<file path="src/rtl/mem_access_stage_if.sv">
// Data-memory bridge bus between the ME stage and the memory.
// The stage is the master: it raises req and holds the address and lane fields until ack.
// rdata is valid in the same cycle as ack for reads.
interface mem_access_stage_if #(
    parameter int ADDR_W = 32
);
    logic              req;
    logic              we;
    logic [ADDR_W-1:0] addr;
    logic [3:0]        be;
    logic [31:0]       wdata;
    logic              ack;
    logic [31:0]       rdata;

    modport master (
        output req,
        output we,
        output addr,
        output be,
        output wdata,
        input  ack,
        input  rdata
    );

    modport slave (
        input  req,
        input  we,
        input  addr,
        input  be,
        input  wdata,
        output ack,
        output rdata
    );
endinterface

</file>
<file path="src/rtl/mem_access_stage.sv">
// Memory-access stage of the RISC-V pipeline.
// Takes the EX/ME address, store data and memory controls and runs one req/ack
// transaction on the data-memory bus. The pipeline is stalled until the access completes.
// Store data is replicated onto byte lanes, and load data is extracted and extended.
// Optional feature macro: MEM_MISALIGN_CHECK_EN. When it is defined, misaligned half/word
// accesses are rejected with a one-cycle misalign_out pulse. When it is not defined, the
// low address bits are ignored for half and word accesses.
module mem_access_stage #(
    parameter int ADDR_W = 32
) (
    input  logic                clk,
    input  logic                rst,
    input  logic                mem_read_in,
    input  logic                mem_write_en_in,
    input  logic                mem_sign_in,
    input  logic [1:0]          mem_length_in,
    input  logic [31:0]         alu_result_in,
    input  logic [31:0]         write_data_in,
    mem_access_stage_if.master  bus,
    output logic [31:0]         load_data_out,
    output logic                stall_out,
    output logic                misalign_out
);

    typedef enum logic [1:0] {
        IDLE,
        REQ,
        DONE
    } state_t;

    state_t      state;
    logic        access_req;
    logic        misaligned;
    logic [3:0]  next_be;
    logic [31:0] next_wdata;
    logic [1:0]  acc_offset;
    logic [1:0]  acc_length;
    logic        acc_sign;
    logic [7:0]  load_byte;
    logic [15:0] load_half;
    logic [31:0] load_ext;

    assign access_req = mem_read_in | mem_write_en_in;

    // Byte-lane placement of store data; reads leave every lane disabled
    always_comb begin
        next_be    = 4'b0000;
        next_wdata = 32'h0;
        if (mem_write_en_in) begin
            case (mem_length_in)
                2'b00: begin
                    next_be    = 4'b0001 << alu_result_in[1:0];
                    next_wdata = {4{write_data_in[7:0]}};
                end
                2'b01: begin
                    next_be    = alu_result_in[1] ? 4'b1100 : 4'b0011;
                    next_wdata = {2{write_data_in[15:0]}};
                end
                default: begin
                    next_be    = 4'b1111;
                    next_wdata = write_data_in;
                end
            endcase
        end
    end

    // Alignment check of the incoming access; it is always aligned when the check is disabled
    always_comb begin
`ifdef MEM_MISALIGN_CHECK_EN
        misaligned = access_req &&
                     (((mem_length_in == 2'b01) && alu_result_in[0]) ||
                      (mem_length_in[1] && (alu_result_in[1:0] != 2'b00)));
`else
        misaligned = 1'b0;
`endif
    end

    // Load extraction from the read word, using the offset/size/sign captured at request time
    always_comb begin
        case (acc_offset)
            2'd0:    load_byte = bus.rdata[7:0];
            2'd1:    load_byte = bus.rdata[15:8];
            2'd2:    load_byte = bus.rdata[23:16];
            default: load_byte = bus.rdata[31:24];
        endcase
        load_half = acc_offset[1] ? bus.rdata[31:16] : bus.rdata[15:0];
        case (acc_length)
            2'b00:   load_ext = {{24{acc_sign & load_byte[7]}}, load_byte};
            2'b01:   load_ext = {{16{acc_sign & load_half[15]}}, load_half};
            default: load_ext = bus.rdata;
        endcase
    end

    // Stall is combinational so the detect cycle already holds the upstream stages
    always_comb begin
        stall_out = 1'b0;
        if (!rst) begin
            case (state)
                IDLE:    stall_out = access_req && !misaligned;
                REQ:     stall_out = 1'b1;
                default: stall_out = 1'b0;
            endcase
        end
    end

    // Access sequencing: capture the request in IDLE, hold it until ack in REQ, release in DONE
    always_ff @(posedge clk) begin
        if (rst) begin
            state         <= IDLE;
            bus.req       <= 1'b0;
            bus.we        <= 1'b0;
            bus.addr      <= '0;
            bus.be        <= 4'b0000;
            bus.wdata     <= 32'h0;
            load_data_out <= 32'h0;
            misalign_out  <= 1'b0;
            acc_offset    <= 2'b00;
            acc_length    <= 2'b00;
            acc_sign      <= 1'b0;
        end else begin
            misalign_out <= 1'b0;
            case (state)
                IDLE: begin
                    if (access_req) begin
                        if (misaligned) begin
                            misalign_out <= 1'b1;
                        end else begin
                            bus.req    <= 1'b1;
                            bus.we     <= mem_write_en_in;
                            bus.addr   <= {alu_result_in[ADDR_W-1:2], 2'b00};
                            bus.be     <= next_be;
                            bus.wdata  <= next_wdata;
                            acc_offset <= alu_result_in[1:0];
                            acc_length <= mem_length_in;
                            acc_sign   <= mem_sign_in;
                            state      <= REQ;
                        end
                    end
                end
                REQ: begin
                    if (bus.ack) begin
                        bus.req <= 1'b0;
                        if (!bus.we) begin
                            load_data_out <= load_ext;
                        end
                        state <= DONE;
                    end
                end
                DONE: begin
                    state <= IDLE;
                end
                default: begin
                    state <= IDLE;
                end
            endcase
        end
    end

endmodule

</file>
<file path="src/flat_wrapper.sv">
// flat-port wrapper written by rule: the top's interface ports become plain ports
module mem_access_stage_flat 
#(
    parameter int ADDR_W = 32
)
  (clk, rst, mem_read_in, mem_write_en_in, mem_sign_in, mem_length_in, alu_result_in, write_data_in, load_data_out, stall_out, misalign_out, bus_req, bus_we, bus_addr, bus_be, bus_wdata, bus_ack, bus_rdata);
  mem_access_stage_if #(.ADDR_W(ADDR_W)) bus_i ();
  input  logic clk;
  input  logic rst;
  input  logic mem_read_in;
  input  logic mem_write_en_in;
  input  logic mem_sign_in;
  input  logic [1:0] mem_length_in;
  input  logic [31:0] alu_result_in;
  input  logic [31:0] write_data_in;
  output logic [31:0] load_data_out;
  output logic stall_out;
  output logic misalign_out;
  output wire logic [$bits(bus_i.req)-1:0] bus_req;
  output wire logic [$bits(bus_i.we)-1:0] bus_we;
  output wire logic [$bits(bus_i.addr)-1:0] bus_addr;
  output wire logic [$bits(bus_i.be)-1:0] bus_be;
  output wire logic [$bits(bus_i.wdata)-1:0] bus_wdata;
  input wire logic [$bits(bus_i.ack)-1:0] bus_ack;
  input wire logic [$bits(bus_i.rdata)-1:0] bus_rdata;
  assign bus_req = bus_i.req;
  assign bus_we = bus_i.we;
  assign bus_addr = bus_i.addr;
  assign bus_be = bus_i.be;
  assign bus_wdata = bus_i.wdata;
  assign bus_i.ack = bus_ack;
  assign bus_i.rdata = bus_rdata;
  mem_access_stage #(.ADDR_W(ADDR_W)) u_core (.clk(clk), .rst(rst), .mem_read_in(mem_read_in), .mem_write_en_in(mem_write_en_in), .mem_sign_in(mem_sign_in), .mem_length_in(mem_length_in), .alu_result_in(alu_result_in), .write_data_in(write_data_in), .bus(bus_i), .load_data_out(load_data_out), .stall_out(stall_out), .misalign_out(misalign_out));
endmodule
</file>
<file path="config.mk">
export PLATFORM = ihp-sg13g2
export DESIGN_NAME = mem_access_stage_flat
export DESIGN_NICKNAME = d
export VERILOG_FILES = /design/src/rtl/mem_access_stage_if.sv /design/src/rtl/mem_access_stage.sv /design/src/flat_wrapper.sv
export SDC_FILE = /design/constraint.sdc
export NUM_CORES = 1
export LEC_CHECK = 0
export BUFFER_PORTS_ARGS = -buffer_cell sg13g2_buf_2
export CAP_MARGIN = 20
export CELL_PAD_IN_SITES_DETAIL_PLACEMENT = 1
export CELL_PAD_IN_SITES_GLOBAL_PLACEMENT = 1
export CORE_MARGIN = 22
export CORE_UTILIZATION = 36
export DETAILED_ROUTE_END_ITERATION = 7
export PLACE_DENSITY = 0.75
export SYNTH_ARGS = -nofsm -noshare
export SYNTH_HDL_FRONTEND = slang
export SYNTH_SLANG_ARGS = --single-unit
</file>
<file path="constraint.sdc">
create_clock -name clk -period 1 [get_ports clk]
set_input_delay 0.15 -clock clk [delete_from_list [all_inputs] [get_ports clk]]
set_output_delay 0.15 -clock clk [all_outputs]
set_load 0.01 [all_outputs]
</file>
## Yosys cells after proc, flatten, opt, wreduce, memory -nomap -nowiden

Index checks and enable logic that the tools add are counted.

- Flip-flop bits (word level): 107
- Input port bits: 104
- Output and inout port bits: 104
- Logic and storage cells: 47

- Equal/unequal tests: 7
- Shift operators: 1
- Multiplexer cells: 16
- Bitwise operators: 4
- Reduce and logical (&&, ||, !) cells: 9

Operators with widths:

| cell | count |
|---|---|
| one-hot mux 32 bit (2 select lines) | 2 |
| two-way mux 32 bit | 1 |
| one-hot mux 8 bit (3 select lines) | 1 |
| two-way mux 16 bit | 1 |
| equality test 2 x 1 -> 1 bit, second input constant | 4 |
| logical NOT 2 bit | 4 |
| two-way mux 4 bit | 2 |
| one-hot mux 4 bit (2 select lines) | 1 |
| AND reduction 3 bit | 2 |
| two-way mux 2 bit | 2 |
| one-hot mux 1 bit (2 select lines) | 2 |
| one-hot mux 2 bit (2 select lines) | 1 |
| AND reduction 2 bit | 2 |
| << shifter 1 x 2 -> 4 bit, first input constant | 1 |
| two-way mux 1 bit | 3 |
| bitwise AND 1 bit | 2 |
| equality test 2 bit, second input constant | 1 |
| != test 2 x 1 -> 1 bit, second input constant | 1 |
| != test 2 bit, second input constant | 1 |
| nonzero test 2 bit | 1 |
| inverter 1 bit | 1 |
| OR 1 bit | 1 |

## Depth between registers and ports, before layout

Gate-level depths: netlist (run 1).

- Depth in word-level cells: 4
- Gate-level depth with buffers: 8
- Depth with buffers taken out: 4

## Worst setup path before layout (run 1)

OpenSTA, ideal clock, no wires.

- Path kind: reg-to-reg
- Start point: register u_core.acc_length[0]
- End point: register u_core.load_data_out[21]
- Library setup time: 0.123 ns
- Arrival: 0.850 ns
- Data required time: 0.877 ns
- Setup slack: 0.027 ns
- Stages on the path, launching flop included: 8
- Buffers on the path: 3
- Period minus slack after synthesis: 0.973 ns
- Path through: dfrbpq_1 > buf_8 > or2_1 > mux4_1 > nand4_1 > buf_2 > buf_4 > a21oi_2

- Longest elaborated chain between the ends: 2
- Elaborated cells between the ends (all ways): 3
- Classes of those cells: eq/ne: 1; mux: 1; reduce/logical: 1

Ends and longest elaborated chain:

| element | RTL line | source |
|---|---|---|
| start: declaration | mem_access_stage.sv:37 | `logic [1:0] acc_length;` |
| start signal: assignment | mem_access_stage.sv:134 | `acc_length <= mem_length_in;` |
| equality test 2 x 1 -> 1 bit / logical NOT 2 bit (equally long branches) | mem_access_stage.sv:87 | `case (acc_length)` |
| one-hot mux 32 bit (2 select lines) (*) | mem_access_stage.sv:87 |  |
| end signal: assignment | mem_access_stage.sv:144 | `load_data_out <= load_ext;` |
| end: declaration | mem_access_stage.sv:20 | `output logic [31:0] load_data_out,` |

Mark *: on every way between the ends. The rest lies on a longest branch, timed or not.
A chain may end at the register's enable or synchronous reset.

## Final worst setup path (run 1)

- Start point: register u_core.state[1]
- End point: register u_core.load_data_out[30]

- Longest elaborated chain between the ends: 2

Ends and longest elaborated chain:

| element | RTL line | source |
|---|---|---|
| start: declaration | mem_access_stage.sv:31 | `state_t state;` |
| start signal: assignment | mem_access_stage.sv:109 | `state <= IDLE;` |
| start signal: assignment | mem_access_stage.sv:136 | `state <= REQ;` |
| start signal: assignment | mem_access_stage.sv:146 | `state <= DONE;` |
| equality test 2 x 1 -> 1 bit | mem_access_stage.sv:122 | `case (state)` |
| AND reduction 3 bit (no line) | n/a |  |

Every way passes these cells.

==> results of run 1 <==
## cell usage after synthesis (7+ instances only)
cell,instances
a21o_1,15
a21oi_1,71
a21oi_2,10
a221oi_1,8
a22oi_1,42
buf_1,25
buf_2,17
buf_8,7
dfrbpq_1,107
mux2_1,32
nand2_1,77
nand4_1,8
nor2_1,41
nor2b_1,13
o21ai_1,42
## layout make-up
type                    count  area share
clock inverters             5    0.001908
flip-flops and latches    107      0.3679
inverters                   3    0.001145
repair buffers            324      0.2439
clock buffers              17     0.05254
multi-input cells         382      0.2766
tie cells                 110     0.05598
## power by group
| group | switching [mW] | internal [mW] | total [mW] |
|---|---|---|---|
| clock network | 1.24 | 2.41 | 3.65 |
| logic | 0.867 | 0.882 | 1.75 |
| registers | 0.121 | 6.19 | 6.31 |
## logic make-up (layout without fill, tap and decap cells)
group,count (synthesis),count (layout)
AND/OR/NAND/NOR,160,160
buffers and inverters,59,349
other,2,110
flip-flops,107,107
AO/OA/AOI/OAI,188,188
multiplexers,34,34
## timing repair
item | in CTS | in global routing
endpoints found under the setup margin | 98 | 94
pin swaps | 13 | 22
setup buffers | 10 | 7
hold buffers | 3 | 0
resized for setup | 24 | 49
endpoints found under the hold margin | 3 | 0
## per-layer routing
layer,global-route usage,vias up
Metal1,-,2711
Metal3,0.1327,59
Metal4,0.001343,0
Metal5,0,-
Metal2,0.2241,2449
## state kept, by name (all words and copies together), names as in the netlist
signal                flops
u_core.bus.wdata         32
u_core.load_data_out     32
u_core.bus.addr          30
u_core.bus.be             4
u_core.acc_length         2
u_core.acc_offset         2
u_core.state              2
u_core.acc_sign           1
u_core.bus.req            1
u_core.bus.we             1
## metrics by stage
stage	hold slack, ns	setup TNS [ns]	cells
after global placement	0.2835	-1.461	907
after detailed placement	0.2895	-5.477	908
final	0.01921	-0.2177	948
after global routing	0.001028	-2.029	948
after CTS	0.0003658	-0.2722	943
after floorplan	0.2507	0	658
## worst max-delay path by stage
stage                                            from                                    end  slack [ns]  cells after the start
floorplan           u_core.acc_length[0]$_SDFFE_PP0P_  u_core.load_data_out[21]$_SDFFE_PP0P_        0.03                      7
global placement    u_core.acc_offset[1]$_SDFFE_PP0P_  u_core.load_data_out[27]$_SDFFE_PP0P_       -0.09                      7
detailed placement  u_core.acc_offset[1]$_SDFFE_PP0P_  u_core.load_data_out[22]$_SDFFE_PP0P_       -0.13                      7
CTS                 u_core.acc_length[0]$_SDFFE_PP0P_  u_core.load_data_out[22]$_SDFFE_PP0P_       -0.03                      6
global route        u_core.acc_offset[1]$_SDFFE_PP0P_  u_core.load_data_out[24]$_SDFFE_PP0P_       -0.09                      8
finish                   u_core.state[1]$_SDFFE_PP0P_  u_core.load_data_out[30]$_SDFFE_PP0P_       -0.03                      7
## critical path, stage by stage (launching register included)
cell	delay, ns
dfrbpq_1	0.18
nand3b_1	0.10
buf_4	0.09
or2_2	0.19
buf_1	0.10
buf_1	0.06
a21oi_1	0.10
a21oi_2	0.08
==> results.sh, run 1 <==
export IMPL_status="finished with violations"
export IMPL_violations="fanout limit, setup timing"
export IMPL_gp_congestion=0.5813
export IMPL_clock_skew_ns=0.003114
export IMPL_cap_violations=0
export IMPL_num_vias=5219
export IMPL_postLayoutCoreUtil=0.5345
export IMPL_final_max_slew_viol_count=0
export IMPL_multi_input_area_um2=3945
export IMPL_synth_top_area_share=0.5371
export IMPL_first_iter_violations=251
export IMPL_fp_dieW_um=208.7
export IMPL_fin_area_um2=14260
export IMPL_start_util=0.3658
export IMPL_port_buffers=204
export IMPL_power_total_mw=11.71
export IMPL_hold_path_depth=3
export IMPL_grt_use_total=0.08692
export IMPL_synth_area_um2=9761
export IMPL_routed_via_density=5.505
export IMPL_ff_latch_area_um2=5247
export IMPL_insertion_delay_ns=0.30
export IMPL_r2r_slack_ns=-0.03
export IMPL_grt_pass1_vias=5725
export IMPL_synth_comb_area_leader="compound AO/OA/AOI/OAI gates"
export IMPL_clockBufferDepth=2
export IMPL_setup_violations=11
export IMPL_die_area_um2=43540
export IMPL_n_tap_cell=0
export IMPL_min_delay_start="alu_result_in[9]"
export IMPL_reg2reg_to="u_core.load_data_out[30]$_SDFFE_PP0P_"
export IMPL_fill_cells=1837
export IMPL_final_common_cell="buf_2"
export IMPL_cts_tree="done"
export IMPL_cts_htree_levels=4
export IMPL_synth_ff_latch_count=107
export IMPL_grt_max_degree=17
export IMPL_metal4RoutedLength_um=538
export IMPL_drc=0
export IMPL_root_buffer="buf_8"
export IMPL_synthFlopType="dfrbpq_1"
export IMPL_drv_fanout=1
export IMPL_end_kind="register"
export IMPL_first_pass_iters=4
export IMPL_tightest_slew_ns=0.2323
export IMPL_rows=43
export IMPL_core_area_um2=26680
export IMPL_critPathRequiredTime_ns=1.19
export IMPL_grt_pass1_wl_mm=41.66
export IMPL_min_to="u_core.bus.addr[9]$_SDFFE_PP0P_"
export IMPL_power_density_nw_per_um2=820.8
export IMPL_rr_startpoint="u_core.state[1]$_SDFFE_PP0P_"
export IMPL_slew_headroom=0.9074
export IMPL_drt_total_wl_mm=28.81
export IMPL_hpwl_mm=23.37
export IMPL_ys_seq_area_frac=0.5371
export IMPL_synth_area_top_cells="dfrbpq_1, a21oi_1, mux2_1"
export IMPL_wl_metal3_mm=12.21
export IMPL_grt_ovfl_total=0
export IMPL_reg2reg_depth=7
export IMPL_top_layer="Metal4"
export IMPL_ir_drop_mv=11.73
export IMPL_synth_simple_area_share=0.1296
export IMPL_worstSetupStartpointType="register"
export IMPL_numCtsBuffers=17
export IMPL_placed_area_um2=12830
export IMPL_die_y_um=208.7
export IMPL_area_growth_pct=46.10
export IMPL_wl_metal2_mm=16.06
export IMPL_clk_transition_reported_paths_ns=0.03
export IMPL_synth_warnings=1
export IMPL_syn_inst=550
export IMPL_post_drt_wl_per_cell_um=30.39
export IMPL_layout_common_cells="buf_2, tiehi, dfrbpq_1"
export IMPL_timing_final_crit_period_ns=1.028
export IMPL_final_nets=1049
export IMPL_synth_compound_area_frac=0.1980
export IMPL_drive_gt1_frac=0.3428
export IMPL_numClockSinks=107
export IMPL_critical_path_class="reg -> reg"
export IMPL_synth_xor_area_frac=0
export IMPL_antenna_found_initial=0
export IMPL_crit_fanout=7
export IMPL_pre_cts_ws_ns=-0.1262
export IMPL_io_pins=208
export IMPL_synth_avg_cell_area_um2=17.75
export IMPL_finalCritPeriodShare=1.028
export IMPL_hold_violations=0
export IMPL_detail_route_antenna_nets=0
export IMPL_rsz0062_at_grt="yes"
export IMPL_diodes=0
export IMPL_arrival_ns=1.21
export IMPL_hold_class="in -> reg"
export IMPL_p_leak_nw=781.6
export IMPL_muxShareOfSynthArea=0.06730
export IMPL_synth_largest_area_cell="dfrbpq_1"
export IMPL_fmax_ghz=0.9725
export IMPL_fin_ws_ns=-0.02826
export IMPL_yosysUniqueCellTypes=29
(Power assumes the default switching activity.)
==> inputs of run 2 (changes only) <==
--- a/config.mk
+++ b/config.mk
@@ -9,7 +9,7 @@
 export CAP_MARGIN = 20
 export CELL_PAD_IN_SITES_DETAIL_PLACEMENT = 1
 export CELL_PAD_IN_SITES_GLOBAL_PLACEMENT = 1
-export CORE_MARGIN = 22
+export CORE_MARGIN = 24
 export CORE_UTILIZATION = 36
 export DETAILED_ROUTE_END_ITERATION = 7
 export PLACE_DENSITY = 0.75
==> results.sh, run 2 (synthesis results as in run 1) <==
export IMPL_status="finished with violations"
export IMPL_violations="fanout limit, setup timing"
export IMPL_tightest_slew_ns=0.2019
export IMPL_clk_transition_reported_paths_ns=0.03
export IMPL_grt_pass1_vias=5760
export IMPL_core_area_um2=26140
export IMPL_min_to="u_core.bus.addr[15]$_SDFFE_PP0P_"
export IMPL_routed_via_density=5.689
export IMPL_insertion_delay_ns=0.30
export IMPL_grt_pass1_wl_mm=44.57
export IMPL_power_density_nw_per_um2=808.6
export IMPL_ir_drop_mv=13.02
export IMPL_fin_ws_ns=-0.06542
export IMPL_grt_ovfl_total=0
export IMPL_p_leak_nw=735.1
export IMPL_finalCritPeriodShare=1.065
export IMPL_hpwl_mm=24.77
export IMPL_n_tap_cell=0
export IMPL_rr_startpoint="u_core.acc_offset[1]$_SDFFE_PP0P_"
export IMPL_cts_tree="done"
export IMPL_grt_max_degree=17
export IMPL_final_nets=1045
export IMPL_cap_violations=0
export IMPL_path_cells="buf_8 > nand2b_1 > nand3_1 > nand4_1 > buf_2 > buf_8 > buf_16 > a21oi_2"
export IMPL_io_pins=208
export IMPL_crit_fanout=8
export IMPL_area_growth_pct=50.97
export IMPL_end_kind="register"
export IMPL_min_delay_start="alu_result_in[15]"
export IMPL_wl_metal2_mm=17.18
export IMPL_placed_area_um2=12730
export IMPL_final_max_slew_viol_count=0
export IMPL_cts_htree_levels=4
export IMPL_drv_fanout=1
export IMPL_port_buffers=204
export IMPL_antenna_found_initial=0
export IMPL_start_util=0.3735
export IMPL_die_y_um=212.7
export IMPL_numClockSinks=107
export IMPL_detail_route_antenna_nets=0
export IMPL_numCtsBuffers=17
export IMPL_hold_class="in -> reg"
export IMPL_setup_violations=46
export IMPL_hold_path_depth=3
export IMPL_multi_input_area_um2=4019
export IMPL_fill_cells=1744
export IMPL_rsz0062_at_grt="yes"
export IMPL_cp_slowest_stage_delay_ns=0.21
export IMPL_drive_gt1_frac=0.3602
export IMPL_slew_headroom=0.9195
export IMPL_root_buffer="buf_8"
export IMPL_postLayoutCoreUtil=0.5638
export IMPL_hold_violations=0
export IMPL_largestRegisters="u_core.bus.wdata x32, u_core.load_data_out x32, u_core.bus.addr x30"
export IMPL_reg2reg_to="u_core.load_data_out[27]$_SDFFE_PP0P_"
export IMPL_clockBufferDepth=2
export IMPL_critical_path_class="reg -> reg"
export IMPL_finalNonFillerCells=944
export IMPL_r2r_slack_ns=-0.07
export IMPL_fp_dieW_um=212.7
export IMPL_ff_latch_area_um2=5249
export IMPL_fmax_ghz=0.9386
export IMPL_final_common_cell="buf_2"
export IMPL_fin_area_um2=14740
export IMPL_critPathRequiredTime_ns=1.18
export IMPL_rows=42
export IMPL_clock_skew_ns=0.003019
export IMPL_grt_use_total=0.08859
export IMPL_drc=0
export IMPL_timing_final_crit_period_ns=1.065
export IMPL_die_area_um2=45230
export IMPL_slowest_stage="dfrbpq_2"
export IMPL_post_drt_wl_per_cell_um=32.79
export IMPL_metal4RoutedLength_um=761
export IMPL_arrival_ns=1.24
export IMPL_path_delay_family="buffers and inverters"
export IMPL_diodes=0
export IMPL_finalHoldWorstSlack_ns=0.02111
export IMPL_wl_metal3_mm=12.97
export IMPL_dp_cells=900
export IMPL_layout_common_cells="buf_2, tiehi, dfrbpq_1"
export IMPL_worstSetupStartpointType="register"
export IMPL_num_vias=5370
export IMPL_reg2reg_depth=8
export IMPL_drt_total_wl_mm=30.95
export IMPL_gp_congestion=0.5882
export IMPL_first_pass_iters=4
export IMPL_first_iter_violations=299
export IMPL_path_buf_inv=4
export IMPL_finalSetupTns_ns=-1.223
export IMPL_cpMostUsedCell="buf_8"
-- run 2: power breakdown --
group / internal, mW / switching, mW / total [mW]
sequential: 6.19 / 0.124 / 6.31
combinational: 1.02 / 0.925 / 1.94
clock: 2.41 / 1.25 / 3.67
-- run 2: worst max-delay path by stage --
stage / start / endpoint / cells after the start
after floorplan: u_core.acc_length[0]$_SDFFE_PP0P_ / u_core.load_data_out[21]$_SDFFE_PP0P_ / 7
after global placement: bus_rdata[23] / u_core.load_data_out[31]$_SDFFE_PP0P_ / 6
after detailed placement: u_core.acc_offset[1]$_SDFFE_PP0P_ / u_core.load_data_out[20]$_SDFFE_PP0P_ / 6
after CTS: u_core.state[1]$_SDFFE_PP0P_ / u_core.load_data_out[10]$_SDFFE_PP0P_ / 6
after global routing: u_core.acc_offset[1]$_SDFFE_PP0P_ / u_core.load_data_out[23]$_SDFFE_PP0P_ / 8
final: u_core.acc_offset[1]$_SDFFE_PP0P_ / u_core.load_data_out[27]$_SDFFE_PP0P_ / 8
-- run 2: cell type report --
type | instances | area share
Sequential cell | 107 | 0.3562
Multi-Input combinational cell | 382 | 0.2727
Timing Repair Buffer | 320 | 0.2631
Tie cell | 110 | 0.05417
Clock buffer | 17 | 0.05085
Clock inverter | 5 | 0.001847
Inverter | 3 | 0.001108
-- run 2: repair_timing --
| item | CTS | global route |
|---|---|---|
| endpoints found under the setup margin | 57 | 100 |
| pin swaps | 22 | 50 |
| hold endpoints to repair | 2 | 2 |
| resized for setup | 49 | 77 |
| hold buffers | 2 | 2 |
| setup buffers | 10 | 10 |
-- run 2: per-layer routing --
layer   global-route usage  part of all wire  up-vias
Metal2              0.2303              0.55     2565
Metal3              0.1332              0.42       99
Metal4            0.001555             0.025        6
Metal1                   -                 -     2700
Metal5                   0            0.0016        -
-- run 2: worst register-to-register path, stage by stage, from the launching register on --
cell and delay, ns:
dfrbpq_2 0.21, buf_8 0.09, nand2b_1 0.10, nand3_1 0.07, nand4_1 0.13, buf_2 0.12, buf_8 0.09, buf_16 0.08
a21oi_2 0.06
-- run 2: through the flow --
stage / setup slack [ns] / total power [mW]
floorplan: 0.02681 / 7.103
global placement: -0.03142 / 7.769
detailed placement: -0.1589 / 7.836
CTS: -0.04303 / 11.64
global route: -0.1482 / 12.32
finish: -0.06542 / 11.92
==> inputs of run 3 (changes only) <==
--- a/config.mk
+++ b/config.mk
@@ -5,14 +5,15 @@
 export SDC_FILE = /design/constraint.sdc
 export NUM_CORES = 1
 export LEC_CHECK = 0
+export ABC_AREA = 1
 export BUFFER_PORTS_ARGS = -buffer_cell sg13g2_buf_2
 export CAP_MARGIN = 20
 export CELL_PAD_IN_SITES_DETAIL_PLACEMENT = 1
 export CELL_PAD_IN_SITES_GLOBAL_PLACEMENT = 1
-export CORE_MARGIN = 24
-export CORE_UTILIZATION = 36
+export CORE_MARGIN = 20
+export CORE_UTILIZATION = 35
 export DETAILED_ROUTE_END_ITERATION = 7
-export PLACE_DENSITY = 0.75
+export PLACE_DENSITY = 0.74
 export SYNTH_ARGS = -nofsm -noshare
 export SYNTH_HDL_FRONTEND = slang
 export SYNTH_SLANG_ARGS = --single-unit
==> results.sh, run 3 <==
export IMPL_first_iter_violations=219
export IMPL_fin_area_um2=14390
export IMPL_grt_ovfl_total=0
export IMPL_post_drt_wl_per_cell_um=26.88
export IMPL_rsz0062_at_grt="yes"
export IMPL_detail_route_antenna_nets=0
export IMPL_largestRegisters="u_core.bus.wdata x32, u_core.load_data_out x32, u_core.bus.addr x30"
export IMPL_ir_drop_mv=18.25
export IMPL_critical_path_class="reg -> reg"
export IMPL_synth_area_top_cells="dfrbpq_1, a21oi_1, o21ai_1"
export IMPL_synth_area_um2=9847
export IMPL_core_area_um2=27230
export IMPL_finalHoldWorstSlack_ns=0.05367
export IMPL_finalCritPeriodShare=1.041
export IMPL_grt_pass1_vias=5719
export IMPL_clk_transition_reported_paths_ns=0.03
export IMPL_hold_class="in -> reg"
export IMPL_drive_gt1_frac=0.3492
export IMPL_violations="fanout limit, setup timing"
export IMPL_drc=0
export IMPL_worstSetupStartpointType="register"
export IMPL_finalNonFillerCells=1031
export IMPL_fill_cells=1931
export IMPL_drt_total_wl_mm=27.72
export IMPL_numClockSinks=107
export IMPL_arrival_ns=1.23
export IMPL_cts_htree_levels=4
export IMPL_hpwl_mm=22.94
export IMPL_status="finished with violations"
export IMPL_routed_via_density=5.129
export IMPL_die_area_um2=43150
export IMPL_placed_area_um2=13050
export IMPL_p_leak_nw=796.4
export IMPL_fmax_ghz=0.9608
export IMPL_die_y_um=207.7
export IMPL_grt_use_total=0.08607
export IMPL_end_kind="register"
export IMPL_area_growth_pct=46.10
export IMPL_numCtsBuffers=17
export IMPL_fp_dieW_um=207.7
export IMPL_cap_violations=0
export IMPL_timing_final_crit_period_ns=1.041
export IMPL_synth_avg_cell_area_um2=15.58
export IMPL_power_density_nw_per_um2=824.1
export IMPL_antenna_found_initial=0
export IMPL_ys_seq_area_frac=0.5324
export IMPL_root_buffer="buf_8"
export IMPL_first_pass_iters=4
export IMPL_yosys_top_cells_count="a21oi_1, dfrbpq_1, inv_1, nand2_1, o21ai_1"
export IMPL_hold_violations=0
export IMPL_yosysMostFrequentCell="a21oi_1"
export IMPL_slew_headroom=0.9060
export IMPL_synth_largest_area_cell="dfrbpq_1"
export IMPL_fin_ws_ns=-0.04078
export IMPL_crit_fanout=8
export IMPL_layout_common_cells="buf_2, a21oi_1, tiehi"
export IMPL_critPathRequiredTime_ns=1.19
export IMPL_final_nets=1122
export IMPL_syn_inst=632
export IMPL_grt_pass1_wl_mm=41.03
export IMPL_synth_ff_latch_count=107
export IMPL_n_tap_cell=0
export IMPL_synth_warnings=1
export IMPL_io_pins=208
export IMPL_grt_max_degree=17
export IMPL_final_max_slew_viol_count=0
export IMPL_start_util=0.3616
export IMPL_finalSetupTns_ns=-0.2181
export IMPL_setup_violations=19
export IMPL_gp_congestion=0.5900
export IMPL_clock_skew_ns=0.003809
export IMPL_synthFlopType="dfrbpq_1"
export IMPL_tightest_slew_ns=0.2357
export IMPL_rows=43
export IMPL_final_common_cell="buf_2"
export IMPL_port_buffers=204
export IMPL_cts_tree="done"
export IMPL_dp_cells=987
export IMPL_pre_cts_ws_ns=-0.1208
export IMPL_insertion_delay_ns=0.30
export IMPL_num_vias=5288
export IMPL_synth_top_area_share=0.5324
export IMPL_clockBufferDepth=2
export IMPL_drv_fanout=1
export IMPL_diodes=0
export IMPL_yosysUniqueCellTypes=29
## run 3: timing repair
action / in CTS / in global routing
endpoints found under the setup margin: 93 / 79
resized for setup: 27 / 44
pin swaps: 3 / 8
hold buffers: 1 / 0
hold endpoints to repair: 2 / 0
setup buffers: 9 / 5
## run 3: path summary, 6_finish.rpt
| path | to | start | cells past startpoint | slack, ns |
|---|---|---|---|---|
| min reg2reg | u_core.bus.addr[9]$_SDFFE_PP0P_ | u_core.bus.addr[9]$_SDFFE_PP0P_ | 2 | 0.29 |
| max reg2reg | u_core.load_data_out[23]$_SDFFE_PP0P_ | u_core.state[0]$_SDFFE_PP0P_ | 9 | -0.04 |
| min | u_core.bus.addr[19]$_SDFFE_PP0P_ | alu_result_in[19] | 3 | 0.05 |
| max | u_core.load_data_out[23]$_SDFFE_PP0P_ | u_core.state[0]$_SDFFE_PP0P_ | 9 | -0.04 |
## run 3: area by class of cell
cell class | count | area (um2) | share of cell area
clock inverter | 5 | 27.22 | 0.001892
timing repair buffer | 309 | 3192 | 0.2218
inverter | 73 | 430.0 | 0.02989
tie | 110 | 798.3 | 0.05549
clock buffer | 27 | 821.9 | 0.05713
sequential | 107 | 5249 | 0.3649
multi-input combinational | 400 | 3868 | 0.2689
## run 3: worst max-delay path, stage by stage (launching register included)
cell and delay (ns):
dfrbpq_2 0.20, inv_2 0.03, nor3_2 0.10, nand2b_1 0.11, buf_8 0.12, buf_16 0.08
buf_8 0.07, a21oi_2 0.07, nor2b_2 0.13, nor2b_2 0.03
## run 3: per-stage QoR
step	power (mW)	util
final	11.86	0.5284
after CTS	11.87	0.5185
after global routing	12.31	0.5284
after detailed placement	7.951	0.4792
after global placement	7.917	0.4792
after floorplan	7.139	-
## run 3: metal layers
layer,up-vias,part of all wire,wire (um),global-route usage
Metal3,59,0.43,11790,0.1315
Metal4,0,0.011,300,0
Metal5,-,0,0,0
Metal1,2854,-,-,-
Metal2,2375,0.56,15620,0.2228
## run 3: cell families (layout without fill, tap and decap cells)
group	after synthesis	in the layout	synth area share
buffers and inverters	123	414	0.09177
xor gates and xnor gates	1	1	0.001474
AOI/OAI and AO/OA	228	228	0.2214
other	2	110	0.001474
DFF	107	107	0.5324
and+or+nand+nor	171	171	0.1515
## run 3: where the power goes
| part | switching, mW | internal [mW] |
|---|---|---|
| sequential | 0.119 | 6.20 |
| clock | 1.30 | 2.52 |
| combinational | 0.900 | 0.807 |
